### src/rtl/cpu_io_pkg.sv
// Shared constants for the CPU memory-mapped I/O port: register offsets and
// bit positions inside the STATUS and CONTROL registers.
package cpu_io_pkg;

   localparam logic [1:0] IO_DATA   = 2'd0;
   localparam logic [1:0] IO_STATUS = 2'd1;
   localparam logic [1:0] IO_CTRL   = 2'd2;

   localparam int unsigned ST_TX_EMPTY = 0;
   localparam int unsigned ST_TX_FULL  = 1;
   localparam int unsigned ST_RX_EMPTY = 2;
   localparam int unsigned ST_RX_FULL  = 3;
   localparam int unsigned ST_TX_OVF   = 4;
   localparam int unsigned ST_RX_UNF   = 5;

   localparam int unsigned CTRL_FLUSH_TX  = 0;
   localparam int unsigned CTRL_FLUSH_RX  = 1;
   localparam int unsigned CTRL_CLR_STICK = 2;

endpackage

### src/rtl/sync_fifo.sv
// Single-clock FIFO with synchronous flush; push/pop acceptance is judged on
// occupancy before the edge, and the head reads as zero while empty.
module sync_fifo #(
   parameter int unsigned DATA_WIDTH = 8,
   parameter int unsigned DEPTH      = 4
) (
   input  logic                  clk,
   input  logic                  rst,
   input  logic                  push,
   input  logic [DATA_WIDTH-1:0] din,
   input  logic                  pop,
   input  logic                  flush,
   output logic                  full,
   output logic                  empty,
   output logic [DATA_WIDTH-1:0] head
);

   localparam int unsigned PtrW = $clog2(DEPTH);
   localparam int unsigned CntW = PtrW + 1;

   logic [DATA_WIDTH-1:0] mem [DEPTH];
   logic [PtrW-1:0]       wr_ptr_q, rd_ptr_q;
   logic [CntW-1:0]       count_q;
   logic                  push_ok, pop_ok;

   assign full    = (count_q == CntW'(DEPTH));
   assign empty   = (count_q == '0);
   assign push_ok = push && !full && !flush;
   assign pop_ok  = pop && !empty && !flush;
   assign head    = empty ? '0 : mem[rd_ptr_q];

   always_ff @(posedge clk) begin
      if (rst || flush) begin
         wr_ptr_q <= '0;
         rd_ptr_q <= '0;
         count_q  <= '0;
      end else begin
         if (push_ok) wr_ptr_q <= wr_ptr_q + PtrW'(1);
         if (pop_ok)  rd_ptr_q <= rd_ptr_q + PtrW'(1);
         count_q <= count_q + CntW'(push_ok) - CntW'(pop_ok);
      end
   end

   always_ff @(posedge clk) begin
      if (push_ok) mem[wr_ptr_q] <= din;
   end

endmodule

### src/rtl/cpu_io_port.sv
// Memory-mapped I/O responder: decodes a 4-word window on the CPU bus and
// bridges CPU writes/reads to TX/RX valid/ready streams through two FIFOs.
module cpu_io_port
   import cpu_io_pkg::*;
#(
   parameter int unsigned           DATA_WIDTH = 8,
   parameter int unsigned           ADDR_WIDTH = 5,
   parameter logic [ADDR_WIDTH-1:0] IO_BASE    = 5'h1C,
   parameter int unsigned           FIFO_DEPTH = 4
) (
   input  logic                  clk,
   input  logic                  rst,
   input  logic                  sel,
   input  logic                  rd,
   input  logic                  wr,
   input  logic [ADDR_WIDTH-1:0] address,
   input  logic [DATA_WIDTH-1:0] data_in,
   output logic [DATA_WIDTH-1:0] data_out,
   output logic                  data_oe,
   output logic [DATA_WIDTH-1:0] tx_data,
   output logic                  tx_valid,
   input  logic                  tx_ready,
   input  logic [DATA_WIDTH-1:0] rx_data,
   input  logic                  rx_valid,
   output logic                  rx_ready
);

   logic                  rd_q, wr_q, oe_q, run_q;
   logic                  tx_ovf_q, rx_unf_q;
   logic [DATA_WIDTH-1:0] dout_q, rdata;
   logic                  hit, rd_ev, wr_ev;
   logic [1:0]            offset;
   logic                  ctrl_wr, tx_push, tx_pop, rx_rd, rx_push, rx_pop;
   logic                  tx_full, tx_empty, rx_full, rx_empty;
   logic [DATA_WIDTH-1:0] rx_head;

   assign hit    = sel && (address[ADDR_WIDTH-1:2] == IO_BASE[ADDR_WIDTH-1:2]);
   assign offset = address[1:0];

   // run_q masks the release edge so a strobe held through reset is not seen as new.
   assign wr_ev = run_q && hit && wr && !wr_q;
   assign rd_ev = run_q && hit && rd && !rd_q && !wr_ev;

   assign ctrl_wr = wr_ev && (offset == IO_CTRL);
   assign tx_push = wr_ev && (offset == IO_DATA);
   assign rx_rd   = rd_ev && (offset == IO_DATA);
   assign rx_pop  = rx_rd && !rx_empty;

   assign tx_valid = !tx_empty;
   assign tx_pop   = tx_valid && tx_ready;
   assign rx_ready = run_q && !rx_full;
   assign rx_push  = rx_valid && rx_ready;

   assign data_out = dout_q;
   assign data_oe  = oe_q;

   sync_fifo #(
      .DATA_WIDTH(DATA_WIDTH),
      .DEPTH     (FIFO_DEPTH)
   ) u_tx_fifo (
      .clk  (clk),
      .rst  (rst),
      .push (tx_push),
      .din  (data_in),
      .pop  (tx_pop),
      .flush(ctrl_wr && data_in[CTRL_FLUSH_TX]),
      .full (tx_full),
      .empty(tx_empty),
      .head (tx_data)
   );

   sync_fifo #(
      .DATA_WIDTH(DATA_WIDTH),
      .DEPTH     (FIFO_DEPTH)
   ) u_rx_fifo (
      .clk  (clk),
      .rst  (rst),
      .push (rx_push),
      .din  (rx_data),
      .pop  (rx_pop),
      .flush(ctrl_wr && data_in[CTRL_FLUSH_RX]),
      .full (rx_full),
      .empty(rx_empty),
      .head (rx_head)
   );

   always_comb begin
      rdata = '0;
      unique case (offset)
         IO_DATA: rdata = rx_head;
         IO_STATUS: begin
            rdata[ST_TX_EMPTY] = tx_empty;
            rdata[ST_TX_FULL]  = tx_full;
            rdata[ST_RX_EMPTY] = rx_empty;
            rdata[ST_RX_FULL]  = rx_full;
            rdata[ST_TX_OVF]   = tx_ovf_q;
            rdata[ST_RX_UNF]   = rx_unf_q;
         end
         default: rdata = '0;
      endcase
   end

   always_ff @(posedge clk) begin
      if (rst) begin
         rd_q     <= 1'b0;
         wr_q     <= 1'b0;
         oe_q     <= 1'b0;
         run_q    <= 1'b0;
         tx_ovf_q <= 1'b0;
         rx_unf_q <= 1'b0;
         dout_q   <= '0;
      end else begin
         rd_q  <= rd;
         wr_q  <= wr;
         run_q <= 1'b1;
         oe_q  <= rd_ev || (oe_q && hit && rd);
         if (rd_ev) dout_q <= rdata;
         // Set beats clear when both land on the same edge.
         tx_ovf_q <= (tx_ovf_q && !(ctrl_wr && data_in[CTRL_CLR_STICK])) || (tx_push && tx_full);
         rx_unf_q <= (rx_unf_q && !(ctrl_wr && data_in[CTRL_CLR_STICK])) || (rx_rd && rx_empty);
      end
   end

endmodule

### config.mk
export PLATFORM = ihp-sg13g2
export DESIGN_NAME = cpu_io_port
export DESIGN_NICKNAME = d
export VERILOG_FILES = /design/src/rtl/cpu_io_pkg.sv /design/src/rtl/sync_fifo.sv /design/src/rtl/cpu_io_port.sv
export SDC_FILE = /design/constraint.sdc
export NUM_CORES = 1
export LEC_CHECK = 0
export ABC_AREA = 1
export BUFFER_PORTS_ARGS = -buffer_cell sg13g2_buf_4
export CAP_MARGIN = 20
export CORE_MARGIN = 20
export CORE_UTILIZATION = 55
export CTS_CLUSTER_DIAMETER = 150
export CTS_CLUSTER_SIZE = 8
export DETAILED_ROUTE_END_ITERATION = 12
export PLACE_DENSITY = 0.85
export SLEW_MARGIN = 10
export SYNTH_ARGS = -nofsm -noshare
export SYNTH_HDL_FRONTEND = slang
export SYNTH_HIERARCHICAL = 1
export SYNTH_SLANG_ARGS = --single-unit
### constraint.sdc
create_clock -name clk -period 2.9 [get_ports clk]
set_clock_uncertainty 0.1 [all_clocks]
set_input_delay 0.435 -clock clk [delete_from_list [all_inputs] [get_ports clk]]
set_output_delay 0.435 -clock clk [all_outputs]
set_load 0.02 [all_outputs]
### ihp-sg13g2_excerpts/config.mk
# From ihp-sg13g2/config.mk (excerpt)
# The design's config.mk overrides what is set with ?=.
export DONT_USE_CELLS += \
sg13g2_lgcp_1 \
sg13g2_sighold \
sg13g2_slgcp_1 \
sg13g2_dfrbp_2
export MIN_ROUTING_LAYER    ?= Metal2
export MAX_ROUTING_LAYER    ?= Metal5
### ihp-sg13g2_excerpts/tech.lef
# From ihp-sg13g2/lef/sg13g2_tech.lef (excerpt)
LAYER Metal2
  TYPE ROUTING ;
  DIRECTION VERTICAL ;
  PITCH 0.48 ;
  WIDTH 0.20 ;
END Metal2
LAYER Metal3
  TYPE ROUTING ;
  DIRECTION HORIZONTAL ;
  PITCH 0.42 ;
  WIDTH 0.20 ;
END Metal3
LAYER Metal4
  TYPE ROUTING ;
  DIRECTION VERTICAL ;
  PITCH 0.48 ;
  WIDTH 0.20 ;
END Metal4
LAYER Metal5
  TYPE ROUTING ;
  DIRECTION HORIZONTAL ;
  PITCH 0.42 ;
  WIDTH 0.20 ;
END Metal5
# From ihp-sg13g2/lef/sg13g2_stdcell.lef (excerpt)
SITE CoreSite
  CLASS CORE ;
  SIZE 0.48 BY 3.78 ;
END CoreSite
### ihp-sg13g2_excerpts/setRC.tcl
# From ihp-sg13g2/setRC.tcl (excerpt)
# kohm/um and pF/um, for estimates until the routed wires are extracted.
set_layer_rc -layer Metal2 -resistance 2.53519E-03 -capacitance 1.69121E-04
set_layer_rc -layer Metal3 -resistance 1.54329E-03 -capacitance 1.82832E-04
set_layer_rc -layer Metal4 -resistance 6.31424E-04 -capacitance 1.66454E-04
set_layer_rc -layer Metal5 -resistance 6.84051E-04 -capacitance 8.57431E-05
set_wire_rc -signal -resistance 2.07259E-03 -capacitance 1.73072E-04
set_wire_rc -clock -resistance 2.48603E-03 -capacitance 1.44812E-04
### ihp-sg13g2_excerpts/cells.lib
/* Parts of the Liberty data used for synthesis and timing (excerpt, values as in the source). It
   holds, for a selection of cell families, the type with the most total area after synthesis of run
   1. Some cells of the worst setup path after layout of run 1 are included. Some of that path's
   arcs have their delay table, with only the index points near the path's slews and loads. Of an
   arc's conditions, only those that set its delay on the path are kept. The other tables are
   samples, cut to their first index points. Everything else is left out. */
/* ihp-sg13g2/lib/sg13g2_stdcell_typ_1p20V_25C.lib */
library (sg13g2_stdcell_typ_1p20V_25C) {
  delay_model : table_lookup;
  capacitive_load_unit (1,pf);
  leakage_power_unit : "1pW";
  time_unit : "1ns";
  voltage_unit : "1V";
  nom_temperature : 25;
  nom_voltage : 1.2;
  operating_conditions (sg13g2_stdcell_typ_1p20V_25C) {
    process : 1;
    temperature : 25;
    voltage : 1.2;
  }
  lu_table_template (TIMING_DELAY_7x7ds1) {
    variable_1 : input_net_transition;
    variable_2 : total_output_net_capacitance;
  }
  power_lut_template (passive_POWER_7x1ds1) {
    variable_1 : input_transition_time;
  }
  cell (sg13g2_a21oi_1) {
    area : 9.072;
    cell_leakage_power : 114.477;
    pin (Y) {
      direction : "output";
      function : "!((A1*A2)+B1)";
      max_capacitance : 0.3;
      timing () {
        related_pin : "B1";
        timing_sense : negative_unate;
        timing_type : combinational;
        when : "(A1 * !A2)";
        cell_fall (TIMING_DELAY_7x7ds1) {
          index_1 ("0.0966, 0.174");
          index_2 ("0.001, 0.0234, 0.039");
          values ( \
            "0.0440485, 0.120523, 0.158282", \
            "0.0556424, 0.155019, 0.199287" \
          );
        }
      }
    }
    pin (A1) {
      direction : "input";
      capacitance : 0.00301392;
    }
    pin (A2) {
      direction : "input";
      capacitance : 0.00304949;
    }
    pin (B1) {
      direction : "input";
      capacitance : 0.00287829;
    }
  }
  cell (sg13g2_buf_1) {
    area : 7.2576;
    pin (X) {
      direction : "output";
      function : "A";
      max_capacitance : 0.3;
      timing () {
        related_pin : "A";
        timing_sense : positive_unate;
        timing_type : combinational;
        cell_rise (TIMING_DELAY_7x7ds1) {
          index_1 ("0.0186, 0.0966, 0.174");
          index_2 ("0.0234, 0.039");
          values ( \
            "0.115315, 0.158891", \
            "0.149228, 0.192875", \
            "0.170779, 0.214343" \
          );
        }
      }
    }
    pin (A) {
      direction : "input";
      capacitance : 0.00226339;
    }
  }
  cell (sg13g2_dfrbpq_1) {
    area : 48.9888;
    cell_leakage_power : 510.516;
    pin (Q) {
      direction : "output";
      function : "IQ";
      max_capacitance : 0.3;
      timing () {
        related_pin : "CLK";
        timing_sense : non_unate;
        timing_type : rising_edge;
        cell_fall (TIMING_DELAY_7x7ds1) {
          index_1 ("0.0186, 0.0966");
          index_2 ("0.039, 0.0648");
          values ( \
            "0.243731, 0.300859", \
            "0.281603, 0.338701" \
          );
        }
      }
    }
    pin (CLK) {
      direction : "input";
      capacitance : 0.00276968;
      internal_power () {
        rise_power (passive_POWER_7x1ds1) {
          index_1 ("0.0186, 0.0966");
          values ( \
            "0.0110468, 0.0106605" \
          );
        }
      }
    }
    pin (D) {
      direction : "input";
      capacitance : 0.00141962;
    }
    pin (RESET_B) {
      direction : "input";
      capacitance : 0.00508666;
    }
    ff (IQ,IQN) {
      clear : "RESET_B'";
      clocked_on : "CLK";
      next_state : "D";
    }
  }
  cell (sg13g2_nand2_2) {
    area : 10.8864;
    pin (Y) {
      direction : "output";
      function : "!(A*B)";
      max_capacitance : 0.6;
      timing () {
        related_pin : "A";
        timing_sense : negative_unate;
        timing_type : combinational;
        cell_fall (TIMING_DELAY_7x7ds1) {
          index_1 ("0.0966, 0.174");
          index_2 ("0.001, 0.0468, 0.078");
          values ( \
            "0.0486642, 0.169885, 0.237191", \
            "0.0604594, 0.205843, 0.277278" \
          );
        }
      }
    }
    pin (A) {
      direction : "input";
      capacitance : 0.00559162;
    }
    pin (B) {
      direction : "input";
      capacitance : 0.00571313;
    }
  }
  cell (sg13g2_nor2_1) {
    area : 7.2576;
    pin (Y) {
      direction : "output";
      function : "!(A+B)";
      max_capacitance : 0.3;
      timing () {
        related_pin : "B";
        timing_sense : negative_unate;
        timing_type : combinational;
        cell_rise (TIMING_DELAY_7x7ds1) {
          index_1 ("0.0966, 0.174");
          index_2 ("0.001, 0.0234, 0.039");
          values ( \
            "0.0583183, 0.203188, 0.293381", \
            "0.0706742, 0.236449, 0.327929" \
          );
        }
      }
    }
    pin (A) {
      direction : "input";
      capacitance : 0.00304068;
    }
    pin (B) {
      direction : "input";
      capacitance : 0.00291906;
    }
  }
  cell (sg13g2_o21ai_1) {
    area : 9.072;
    cell_leakage_power : 126.64;
    pin (Y) {
      direction : "output";
      function : "!((A1+A2)*B1)";
      max_capacitance : 0.3;
    }
    pin (A1) {
      direction : "input";
      capacitance : 0.00337155;
    }
    pin (A2) {
      direction : "input";
      capacitance : 0.0033406;
    }
    pin (B1) {
      direction : "input";
      capacitance : 0.00320963;
    }
  }
}
After elaboration in Yosys (flattened, before gate mapping)
Memory sizes are Yosys's and may differ from the RTL's. A register that Yosys moved wholly into a read port is not among the register bits.
Cells that the tools add are included.
{ "word_totals": {"mem_bits_rw": 64, "out_inout_bits": 19, "in_bits": 28, "reg_bits": 28, "mem_count": 2, "wordCells": 90} }
{ "mem_list": {"columns": ["name", "depth", "width", "rd", "rd_ports_with_merged_regs", "write_ports", "line_no", "source"], "rows": [
  ["u_rx_fifo.mem", 4, 8, 1, 1, 1, "sync_fifo.sv:21", "logic [DATA_WIDTH-1:0] mem [DEPTH];"],
  ["u_tx_fifo.mem", 4, 8, 1, 1, 1, "sync_fifo.sv:21", null]
]} }
{ "classes": {"eq_ne": 5, "n_addsub": 8, "n_mux": 13, "reduce_logical": 49} }
{ "op_table": {"columns": ["op", "count"], "rows": [
  ["$logic_and 1x1->1", 31],
  ["$mux 8", 2],
  ["$pmux 6 s2", 1],
  ["$logic_not 1->1", 10],
  ["$mux 2", 5],
  ["$eq 3x3->1 const B", 3],
  ["$add 2x1->2 const B", 4],
  ["$add 3x1->3", 2],
  ["$logic_not 3->1", 2],
  ["$sub 3x1->3", 2],
  ["$logic_or 1x1->1", 5],
  ["$mux 1", 5],
  ["$eq 2x1->1 const B", 1],
  ["$eq 2x2->1 const B", 1],
  ["$logic_not 2->1", 1]
]} }

Logic depth before layout (Yosys ltp)
Gate-level depths: netlist of run 1.
{ "depth": {"depth_word": 13, "mapped_depth": 14, "mapped_depth_nobuf": 13} }

Cells and area by module
The synthesis of run 1 kept the hierarchy.
{ "modules_own_cells": {"columns": ["mod", "cells_per_inst", "n_inst", "seq_area_each_um2", "area_each_um2"], "rows": [
  ["sync_fifo", 237, 2, 2008.5, 3674.2],
  ["cpu_io_port", 84, 1, 685.8, 1297.1]
]} }

Least setup slack after synthesis of run 1
No wires, ideal clock.
{ "synth_path": {"path_type": "input-to-reg", "from": "input port sel", "to": "register u_rx_fifo.count_q[2]", "path_slack_ps": 1163, "path_buffers": 1, "required_ps": 2682, "stages": 13, "setup_time_ps": 118, "arrival_ps": 1519, "path_cell_list": "nand2_1 > nor3_2 > nand2_2 > buf_4 > nor3_1 > nand3_1 > nor2_2 > nor2_1 > nor2_2 > nand2_2 > nand2_1 > nand2b_1 > nor2b_1"} }
{ "synth_via": {"elab_chain_len": 11, "word_cells_on_any_way": 19, "classes_between": "2 x add/sub; 17 x reduce/logical"} }
{ "synth_lines": {"columns": ["item", "line_no", "source"], "rows": [
  ["start, declared", "cpu_io_port.sv:13", "input logic sel,"],
  ["$logic_and 1x1->1 *", "cpu_io_port.sv:37", "assign hit = sel && (address[ADDR_WIDTH-1:2] == IO_BASE[ADDR_WIDTH-1:2]);"],
  ["$logic_and 1x1->1 *", "cpu_io_port.sv:41, cpu_io_port.sv:42", null],
  ["$logic_and 1x1->1 (2 in a row)", "cpu_io_port.sv:41", "assign wr_ev = run_q && hit && wr && !wr_q;"],
  ["$logic_not 1->1", "cpu_io_port.sv:42", "assign rd_ev = run_q && hit && rd && !rd_q && !wr_ev;"],
  ["$logic_and 1x1->1 *", "cpu_io_port.sv:42", null],
  ["$logic_and 1x1->1 *", "cpu_io_port.sv:46", "assign rx_rd = rd_ev && (offset == IO_DATA);"],
  ["$logic_and 1x1->1 *", "cpu_io_port.sv:47", "assign rx_pop = rx_rd && !rx_empty;"],
  ["via rx_pop", "cpu_io_port.sv:33", "logic ctrl_wr, tx_push, tx_pop, rx_rd, rx_push, rx_pop;"],
  ["$logic_and 1x1->1 * (2 in a row)", "sync_fifo.sv:29", "assign pop_ok = pop && !empty && !flush;"],
  ["$sub 3x1->3 *", "sync_fifo.sv:40", "count_q <= count_q + CntW'(push_ok) - CntW'(pop_ok);"],
  ["end signal, assigned", "sync_fifo.sv:40", null],
  ["end, declared", "sync_fifo.sv:23", "logic [CntW-1:0] count_q;"]
]} }
The timed path passes the listed nets; every way through them passes the cells marked *.
A chain may end at the register's enable or synchronous reset.

Worst setup path after layout of run 1
{ "layout_path": {"from": "register u_tx_fifo.count_q[1]", "to": "output port tx_data[1]"} }
{ "layout_via": {"elab_chain_len": 2} }
{ "layout_lines": {"columns": ["item", "line_no", "source"], "rows": [
  ["start, declared", "sync_fifo.sv:23", null],
  ["start signal, assigned", "sync_fifo.sv:40", null],
  ["$logic_not 3->1", "sync_fifo.sv:27", "assign empty = (count_q == '0);"],
  ["via tx_empty", "cpu_io_port.sv:34", "logic tx_full, tx_empty, rx_full, rx_empty;"],
  ["$mux 8", "sync_fifo.sv:30", "assign head = empty ? '0 : mem[rd_ptr_q];"],
  ["end, declared", "cpu_io_port.sv:20", "output logic [DATA_WIDTH-1:0] tx_data,"]
]} }
The timed path passes the listed nets, and every way through them passes these cells.

Cells and area after synthesis of run 1, for the excerpt's cell types
{ "synth_cell_usage": {"columns": ["lib_cell", "count", "total_area_um2"], "rows": [
  ["dfrbpq_1", 96, 4702.9],
  ["o21ai_1", 68, 616.9],
  ["a21oi_1", 61, 553.4],
  ["nor2_1", 31, 225.0],
  ["nand2_2", 6, 65.3],
  ["buf_1", 7, 50.8],
  ["types not in the excerpt (21)", 289, 2431.1],
  ["all cells", 558, 8645.4]
]} }

Worst setup path after layout of run 1, arc by arc
With extracted wires. A load is pins plus wire; the timer also models wire resistance, so a delay can differ from the table's value at that load.
{ "layout_launch": {"path_type": "reg-to-output", "launch_clock_arrival_ns": 0.3375} }
{ "layout_arcs": {"columns": ["lib_cell", "arc", "edge_in_out", "wire_delay_in_ns", "input_slew_ns", "fanout", "load_pF", "cell_delay_ns", "t_out_ns"], "rows": [
  ["dfrbpq_1", "CLK to Q", "rise to fall", 0.0000, 0.0350, 5, 0.0402, 0.2539, 0.5914],
  ["nor2_1", "B to Y", "fall to rise", 0.0008, 0.1283, 1, 0.0095, 0.1214, 0.7136],
  ["nand2_2", "A to Y", "rise to fall", 0.0002, 0.1084, 3, 0.0133, 0.0840, 0.7978],
  ["inv_1", "A to Y", "fall to rise", 0.0002, 0.0635, 4, 0.0313, 0.1314, 0.9294],
  ["buf_1", "A to X", "rise to rise", 0.0006, 0.1342, 8, 0.0360, 0.1946, 1.1246],
  ["a21oi_1", "B1 to Y", "rise to fall", 0.0003, 0.1524, 1, 0.0062, 0.0739, 1.1988],
  ["buf_4", "A to X", "fall to fall", 0.0001, 0.0701, 1, 0.0237, 0.1028, 1.3017]
]} }
{ "layout_capture": {"arrival_ns": 1.3022, "required_ns": 2.3650, "path_slack_ns": 1.0628} }

==> out/qor.yml, run 1 <==
run_status:
  status: "finished, violations left"
  violations: "max-fanout violations"
setup_path:
  timing.rr.end: "u_rx_fifo/mem[1][1]$_DFFE_PP_"
  startpoint_type: "flip-flop"
  r2r_start: "u_rx_fifo/count_q[1]$_SDFF_PP0_"
  critPathKind: "flip-flop to output pin"
  crit_required_ns: 2.37
  crit_arrival_ns: 1.30
  endpoint_kind: "output pin"
  critPathMaxFanout: 8
  rr_worst_depth: 9
  r2r_slack_ns: 1.18
sta:
  min_period_ns: 1.84
  drv_fanout: 1
  finalWorstSetupSlack_ns: 1.06
  grt_setup_unrepaired: "no"
  min_period_over_period: 0.634
  slew_violations: 0
  tns_ns: 0
  setup_viol: 0
  tightest_slew_ns: 0.228
  fmaxAchievable_mhz: 544
  slew-limit-headroom: 0.909
  hold_violations: 0
power_and_ir_drop:
  leakagePower_nw: 352
  switchingPower_w: 0.000461
  vdd_ir_drop_max_v: 0.00472
  p_int_w: 0.00245
  p_per_area_nw_per_um2: 281
  clkPwrFrac: 0.251
  p_comb_frac: 0.069
  p_seq_frac: 0.680
  swShare: 0.158
global_route:
  track_usage: 0.0762
  grt_pass1_vias: 3817
  grt_first_pass_wirelength_um: 23800
  grt_max_degree: 17
  antenna_found_initial: 0
  overflow: 0
synthesis:
  yosysTopAreaCellShare: 0.544
  ys_types: 27
  synth_seq_cells: 96
  syn_area_um2: 8650
  synth.area.top_cells: "dfrbpq_1 (54%), o21ai_1 (7.1%), a21oi_1 (6.4%)"
  seq_area_frac_synth: 0.544
  avgSynthCellArea_um2: 15.5
  synth_area_leader_cell: "dfrbpq_1"
  yosysWarnings: 5
  synthCells: 558
placed_design:
  dp_cells: 707
  dp_hpwl_um: 12000
  place_congestion: 0.495
  pre_cts_ws_ns: 0.864
  numPortBuffers: 46
  dpl_cell_area_um2: 9960
floorplanning:
  core_area_um2: 15100
  ioPinCount: 47
  floorplan.die_area_um2: 27300
  die_y_um: 165
  nWellTaps: 0
  initial_core_util: 0.573
  row_count: 32
  die_w_um: 165
cells_and_area:
  n_fill_cell: 729
  fin_util: 0.686
  multiInputGateArea_um2: 3260
  final_cell_count_no_fill: 724
  synthToLayoutAreaGrowth_pct: 19.8
  diodes: 0
  stdcell_area_um2: 10400
  nets: 754
  regArea_um2: 4700
  drive_above_1_share: 0.128
clock_tree:
  postCtsSetupBuffers: 0
  worstSkewPairLatency_ns: 0.34
  cts_resized: 0
  cts_root_buffer: "buf_4"
  clock_path_buffers: 2
  cts_buffers: 17
  cts_num_sinks: 96
  cts_tree: "built"
  ctsHoldBuffers: 0
  h-tree-depth: 4
  clk_pin_slew_worst_paths_ns: 0.04
route:
  firstDrtPassIters: 4
  first_iter_violations: 241
  routed_wl_um: 14800
  drtAntennaViolNets: 0
  vias_per_cell: 5.52
  drc_errors: 0
  wl_per_cell_um: 20.5
  vias: 3997
run:
  max_cap_violations: 0
min_path:
  hold_path_end: "data_out[0]$_SDFFE_PP0P_"
  hold_path.class: "primary input to flip-flop"
  whs_path_depth: 2
  min_from: "rst"
## Yosys cell counts (all sizes together)
| master | number |
|---|---|
| inv | 67 |
| tiehi | 3 |
| nand3 | 32 |
| nor2b | 17 |
| a21oi | 63 |
| nand2 | 76 |
| and3 | 1 |
| o21ai | 68 |
| buf | 24 |
| nor2 | 39 |
| a22oi | 6 |
| nand2b | 40 |
| nor3 | 21 |
| xor2 | 2 |
| and2 | 1 |
| dfrbpq | 96 |
| nand4 | 2 |
## cells by family after synthesis
logic type                synth area share
and+or+nand+nor                      0.228
AOI/OAI and AO/OA                    0.146
DFF                                  0.544
buffers and inverters               0.0760
other                              0.00252
xor gates and xnor gates           0.00336
## power groups by stage
stage	clock (W)	sequential, W	combinational (W)
final	0.000731	0.00198	0.000201
after global routing	0.000793	0.00198	0.000228
after CTS	0.000745	0.00198	0.000198
after detailed placement	0	0.00200	0.000197
after global placement	0	0.00199	0.000189
after floorplan	0	0.00198	0.000142
## metrics by stage
step,total power (W),hold slack (ns)
global route,0.00301,0.108
finish,0.00291,0.134
CTS,0.00292,0.122
detailed placement,0.00219,0.180
floorplan,0.00213,0.165
global placement,0.00218,0.175
## state kept, by name, summed over array words and instances (netlist names), named ones only
name and flops:
data_oe 1, data_out 8, rd_q 1, run_q 1, rx_unf_q 1, tx_ovf_q 1, u_rx_fifo/count_q 3, u_rx_fifo/mem 32
u_rx_fifo/rd_ptr_q 2, u_rx_fifo/wr_ptr_q 2, u_tx_fifo/count_q 3, u_tx_fifo/mem 32, u_tx_fifo/rd_ptr_q 2, u_tx_fifo/wr_ptr_q 2, wr_q 1
## routing by layer
metal	routed length [µm]	up-vias	GRT usage
Metal1	-	2130	-
Metal2	8500	1752	0.213
Metal3	5780	115	0.105
Metal4	542	0	0
Metal5	0	-	0
## worst max path at each step
| stage | depth (start not counted) | end | from | slack [ns] |
|---|---|---|---|---|
| 2_1_floorplan | 13 | u_rx_fifo/count_q[2]$_SDFF_PP0_ | sel | 1.16 |
| 3_3_place_gp | 12 | u_rx_fifo/mem[1][4]$_DFFE_PP_ | sel | 0.93 |
| 3_5_place_dp | 12 | u_rx_fifo/mem[1][3]$_DFFE_PP_ | sel | 0.86 |
| 4_1_cts | 6 | tx_data[1] | u_tx_fifo/count_q[1]$_SDFF_PP0_ | 1.04 |
| 5_1_grt | 6 | tx_data[4] | u_tx_fifo/count_q[1]$_SDFF_PP0_ | 0.92 |
| 6_report | 6 | tx_data[1] | u_tx_fifo/count_q[1]$_SDFF_PP0_ | 1.06 |
## cell usage in the layout (no fill, tap or decap)
cell	n
nand4_1	2
nor2_2	8
nand2_2	6
xor2_1	2
a21oi_2	2
nand3_1	32
inv_2	5
nor2b_1	15
and3_1	1
buf_8	16
nor3_1	16
o21ai_1	68
nor2_1	31
tiehi	96
dfrbpq_1	96
nand2b_1	40
buf_1	34
nand2_1	70
buf_4	47
a21oi_1	61
and2_1	1
inv_1	60
nor3_2	5
nor2b_2	2
a22oi_1	6
inv_4	2
## worst max-delay path, stage by stage (launching register included)
cell and delay, ns:
dfrbpq_1 0.25, nor2_1 0.12, nand2_2 0.08, inv_1 0.13, buf_1 0.19, a21oi_1 0.07, buf_4 0.10
## layout make-up
type | instances | share of cell area
timing repair buffer | 80 | 0.0883
sequential | 96 | 0.454
multi-input combinational | 368 | 0.315
clock buffer | 17 | 0.0378
inverter | 67 | 0.0371
tie | 96 | 0.0673
(Power assumes the default switching activity.)
==> run 2: changes to the inputs <==
--- a/config.mk
+++ b/config.mk
@@ -9,11 +9,11 @@
 export BUFFER_PORTS_ARGS = -buffer_cell sg13g2_buf_4
 export CAP_MARGIN = 20
 export CORE_MARGIN = 20
-export CORE_UTILIZATION = 55
+export CORE_UTILIZATION = 53
 export CTS_CLUSTER_DIAMETER = 150
 export CTS_CLUSTER_SIZE = 8
 export DETAILED_ROUTE_END_ITERATION = 12
-export PLACE_DENSITY = 0.85
+export PLACE_DENSITY = 0.86
 export SLEW_MARGIN = 10
 export SYNTH_ARGS = -nofsm -noshare
 export SYNTH_HDL_FRONTEND = slang
==> constraint.sdc (replaced) <==
create_clock -name clk -period 1.5 [get_ports clk]
set_clock_uncertainty 0.1 [all_clocks]
set_input_delay 0.225 -clock clk [delete_from_list [all_inputs] [get_ports clk]]
set_output_delay 0.225 -clock clk [all_outputs]
set_load 0.02 [all_outputs]
==> run 2 against run 1 <==
The flow still finishes with violations (max-fanout violations). Clock-buffer cell count stayed put. Via count increased by 3.6%. Cell area increased by 5.4%. First-iteration DRC count rose by 10%. Critical path depth is 7 higher. Combinational power rose by 110%. Worst setup slack worse by 1.1 ns. Wire length is 8.2% higher. Sequential power grew 93%. Non-clock buffer count increased by 48. Critical path type is now flip-flop to flip-flop.
==> out/qor.yml, run 2 (same netlist as run 1, synthesis figures left out) <==
power_and_ir_drop:
  p_comb_frac: 0.074
  vdd_ir_drop_max_v: 0.00496
  p_int_w: 0.00475
  clkPwrFrac: 0.248
  p_seq_frac: 0.677
  leakagePower_nw: 373
  switchingPower_w: 0.000898
  p_per_area_nw_per_um2: 517
  swShare: 0.159
global_route:
  antenna_found_initial: 0
  track_usage: 0.0777
  overflow: 0
  grt_pass1_vias: 4161
  grt_max_degree: 17
  grt_first_pass_wirelength_um: 25800
route:
  first_iter_violations: 266
  vias: 4142
  firstDrtPassIters: 4
  vias_per_cell: 5.37
  routed_wl_um: 16000
  drc_errors: 0
  wl_per_cell_um: 20.8
  drtAntennaViolNets: 0
sta:
  fmaxAchievable_mhz: 672
  slew-limit-headroom: 0.905
  tightest_slew_ns: 0.239
  finalWorstSetupSlack_ns: 0.0115
  min_period_ns: 1.49
  tns_ns: 0
  setup_viol: 0
  min_period_over_period: 0.992
  drv_fanout: 1
  grt_setup_unrepaired: "yes"
  slew_violations: 0
  hold_violations: 0
setup_path:
  cpMaxStageDelayCell: "dfrbpq_1"
  critPathKind: "flip-flop to flip-flop"
  crit_chain: "inv_2 > nor3_2 > buf_2 > nand2_2 > nor3_2 > nand3_1 > buf_1 > buf_1 > inv_1 > nand2_1 > inv_1 > nor2_1 > nor3_1"
  slowest_delay_ns: 0.18
  crit_family: "simple AND/OR/NAND/NOR gates"
  critPathMaxFanout: 4
  crit_arrival_ns: 1.58
  crit_required_ns: 1.59
  endpoint_kind: "flip-flop"
  critPathBufInv: 6
  startpoint_type: "flip-flop"
placed_design:
  numPortBuffers: 46
  dp_hpwl_um: 12600
  pre_cts_ws_ns: -0.143
  place_congestion: 0.499
cells_and_area:
  layout_common_cells: "tiehi (96), dfrbpq_1 (94), nand2_1 (70), o21ai_1 (68), a21oi_1 (61)"
  nets: 802
  layout_commonest_cell: "tiehi"
  drive_above_1_share: 0.167
  diodes: 0
  synthToLayoutAreaGrowth_pct: 26.3
floorplanning:
  core_area_um2: 15900
  floorplan.die_area_um2: 28100
  ioPinCount: 47
  die_y_um: 168
  initial_core_util: 0.545
  die_w_um: 168
  nWellTaps: 0
  row_count: 33
clock_tree:
  h-tree-depth: 4
  worstSkewPairLatency_ns: 0.34
  clk_pin_slew_worst_paths_ns: 0.04
  cts_num_sinks: 96
  clock_path_buffers: 2
  cts_buffers: 17
  cts_tree: "built"
  cts_root_buffer: "buf_4"
min_path:
  hold_path.class: "primary input to flip-flop"
run:
  max_cap_violations: 0
run_status:
  violations: "max-fanout violations"
  status: "finished, violations left"
==> run 2: worst paths after layout <==
kind / depth (start not counted) / slack (ns) / startpoint / endpoint
setup / recovery: 13 / 0.01 / run_q$_DFF_P_ / u_rx_fifo/rd_ptr_q[1]$_SDFFE_PP0P_
hold / removal: 3 / 0.02 / rx_data[5] / u_rx_fifo/mem[3][5]$_DFFE_PP_
setup reg to reg: 13 / 0.01 / run_q$_DFF_P_ / u_rx_fifo/rd_ptr_q[1]$_SDFFE_PP0P_
hold reg to reg: 2 / 0.19 / u_rx_fifo/mem[1][2]$_DFFE_PP_ / u_rx_fifo/mem[1][2]$_DFFE_PP_
==> run 2: worst register-to-register path: stages (launching register included) <==
cell      delay [ns]
dfrbpq_1        0.18
inv_2           0.03
nor3_2          0.12
buf_2           0.12
nand2_2         0.05
nor3_2          0.08
nand3_1         0.14
buf_1           0.12
buf_1           0.07
inv_1           0.04
nand2_1         0.07
inv_1           0.07
nor2_1          0.04
nor3_1          0.10
==> run 2: routing by layer <==
layer | wire length [µm] | vias up | share of wire | global-route usage
Metal5 | 0 | - | 0 | 0
Metal4 | 458 | 0 | 0.029 | 0.00178
Metal3 | 5940 | 97 | 0.37 | 0.105
Metal2 | 9640 | 1820 | 0.60 | 0.218
Metal1 | - | 2225 | - | -
==> run 2: power groups by stage <==
stage	clock network, W	registers (W)	logic [W]
after floorplan	0	0.00384	0.000276
after global placement	0	0.00385	0.000373
after detailed placement	0	0.00386	0.000397
after CTS	0.00143	0.00383	0.000405
after global routing	0.00153	0.00384	0.000476
final	0.00140	0.00383	0.000420
==> run 2: timing repair <==
action | CTS | global route
gates resized for setup | 3 | 24
cloned | 0 | 0
hold endpoints to repair | 5 | 0
pin swaps | 0 | 7
hold buffers | 4 | 0
setup buffers | 0 | 14
setup endpoints to repair | 8 | 61
==> run 2: through the flow <==
stage	hold slack (ns)	utilization	power (W)	cell area (µm²)	cells
detailed placement	0.183	0.647	0.00426	10300	738
global route	0.000543	0.688	0.00584	10900	772
CTS	0.00860	0.676	0.00567	10700	759
global placement	0.175	0.647	0.00423	10300	738
floorplan	0.165	-	0.00411	9330	651
finish	0.0237	0.688	0.00565	10900	772
==> run 2: final cells by class <==
cell class | instances | area, µm²
flip-flops and latches | 96 | 4710
tie cells | 96 | 697
multi-input cells | 368 | 3290
fillers | 766 | 4950
clock buffers | 17 | 392
repair buffers | 128 | 1440
inverters | 67 | 390
==> run 3: changes to the inputs <==
--- a/config.mk
+++ b/config.mk
@@ -10,6 +10,7 @@
 export CAP_MARGIN = 20
 export CORE_MARGIN = 20
 export CORE_UTILIZATION = 53
+export CTS_BUF_LIST = sg13g2_buf_16
 export CTS_CLUSTER_DIAMETER = 150
 export CTS_CLUSTER_SIZE = 8
 export DETAILED_ROUTE_END_ITERATION = 12
==> run 3 against run 2 <==
The flow finishes with violations (max-fanout violations, negative setup slack). Core utilization up 1.9 points. Combinational power shrank 1%. Wire length hardly changed. Sequential power hardly changed. Sequential share of layout area shrank 1.2 points. Critical path depth increased by 1. Clock power grew 69%. Critical path type unchanged. Critical endpoint is now u_rx_fifo/mem[2][6]$_DFFE_PP_.
==> out/qor.yml, run 3 (same netlist as run 1, synthesis figures left out) <==
clock_tree:
  ctsHoldBuffers: 0
  clk_pin_slew_worst_paths_ns: 0.02
  cts_buffers: 17
  cts_num_sinks: 96
  h-tree-depth: 4
  clock_path_buffers: 2
  cts_root_buffer: "buf_16"
  cts_tree: "built"
  worstSkewPairLatency_ns: 0.22
route:
  routed_wl_um: 16000
  first_iter_violations: 281
  vias_per_cell: 5.53
  drc_errors: 0
  firstDrtPassIters: 4
  wl_per_cell_um: 20.8
  vias: 4259
  drtAntennaViolNets: 0
setup_path:
  crit_arrival_ns: 1.50
  r2r_slack_ns: -0.01
  endpoint_kind: "flip-flop"
  critPathKind: "flip-flop to flip-flop"
  crit_required_ns: 1.49
  critPathMaxFanout: 4
  startpoint_type: "flip-flop"
floorplanning:
  row_count: 33
  die_y_um: 168
  nWellTaps: 0
  core_area_um2: 15900
  floorplan.die_area_um2: 28100
  ioPinCount: 47
  initial_core_util: 0.545
  die_w_um: 168
cells_and_area:
  layout_common_cells: "tiehi (96), dfrbpq_1 (94), nand2_1 (70), o21ai_1 (68), a21oi_1 (60)"
  drive_above_1_share: 0.165
  layout_commonest_cell: "tiehi"
  diodes: 0
  synthToLayoutAreaGrowth_pct: 29.8
  nets: 800
global_route:
  grt_max_degree: 17
  grt_util_metal2: 0.219
  antenna_found_initial: 0
  metal4_usage: 0.000970
  overflow: 0
  metal3_usage: 0.106
  grt_first_pass_wirelength_um: 25800
  grt-busiest-layer: "Metal2"
  grt_pass1_vias: 4161
  track_usage: 0.0781
power_and_ir_drop:
  vdd_ir_drop_max_v: 0.00880
  leakagePower_nw: 366
  p_per_area_nw_per_um2: 589
  p_total_w: 0.00661
sta:
  fmaxAchievable_mhz: 662
  setup_viol: 1
  drv_fanout: 1
  grt_setup_unrepaired: "yes"
  tns_ns: -0.0107
  finalWorstSetupSlack_ns: -0.0107
  tightest_slew_ns: 0.250
  hold_violations: 0
  slew_violations: 0
  slew-limit-headroom: 0.900
  min_period_over_period: 1.01
  min_period_ns: 1.51
run:
  max_cap_violations: 0
placed_design:
  numPortBuffers: 46
  pre_cts_ws_ns: -0.143
  dp_hpwl_um: 12600
  place_congestion: 0.499
run_status:
  status: "finished, violations left"
  violations: "max-fanout violations, negative setup slack"
min_path:
  hold_path.class: "primary input to flip-flop"
[run 3: stage by stage]
stage | cells | hold slack (ns) | instance area, µm² | util
finish | 770 | 0.0682 | 11200 | 0.707
floorplan | 651 | 0.165 | 9330 | -
global placement | 738 | 0.175 | 10300 | 0.647
CTS | 755 | 0.0527 | 11000 | 0.696
global route | 770 | 0.0811 | 11200 | 0.707
detailed placement | 738 | 0.183 | 10300 | 0.647
[run 3: critical path, cell delays in order, from the launching register on]
cell      delay, ns
dfrbpq_1       0.18
inv_2          0.04
nor3_2         0.10
buf_2          0.12
nand3_1        0.10
nor2b_1        0.10
inv_1          0.07
nand3_1        0.07
buf_2          0.10
inv_2          0.05
nand3_1        0.05
buf_4          0.11
buf_2          0.10
nand2_1        0.06
o21ai_1        0.05
[run 3: cell type report]
cell class | count | area (µm²)
flip-flops and latches | 96 | 4710
fillers | 736 | 4640
multi-input cells | 368 | 3300
repair buffers | 126 | 1360
clock buffers | 17 | 771
tie cells | 96 | 697
inverters | 67 | 388
[run 3: repair_timing]
action | 4_1_cts | 5_1_grt
endpoints found under the hold margin | 0 | 0
gates resized for setup | 0 | 19
endpoints found under the setup margin | 0 | 55
setup buffers | 0 | 17
[run 3: path summary, 6_finish.rpt]
path                                  from                             to  cells after the start
max                          run_q$_DFF_P_  u_rx_fifo/mem[2][6]$_DFFE_PP_                     14
min                                    rst       data_out[2]$_SDFFE_PP0P_                      2
max reg2reg                  run_q$_DFF_P_  u_rx_fifo/mem[2][6]$_DFFE_PP_                     14
min reg2reg  u_tx_fifo/mem[1][1]$_DFFE_PP_  u_tx_fifo/mem[1][1]$_DFFE_PP_                      2
[run 3: power breakdown]
| group | switching [W] | total, W | internal (W) |
|---|---|---|---|
| sequential | 0.0000747 | 0.00384 | 0.00376 |
| combinational | 0.000225 | 0.000416 | 0.000191 |
| clock | 0.000728 | 0.00236 | 0.00163 |
| total | 0.00103 | 0.00661 | 0.00558 |
[run 3: routing by layer]
metal | up-vias | wire [µm]
Metal1 | 2220 | -
Metal2 | 1879 | 9250
Metal3 | 158 | 5990
Metal4 | 2 | 778
Metal5 | - | 1
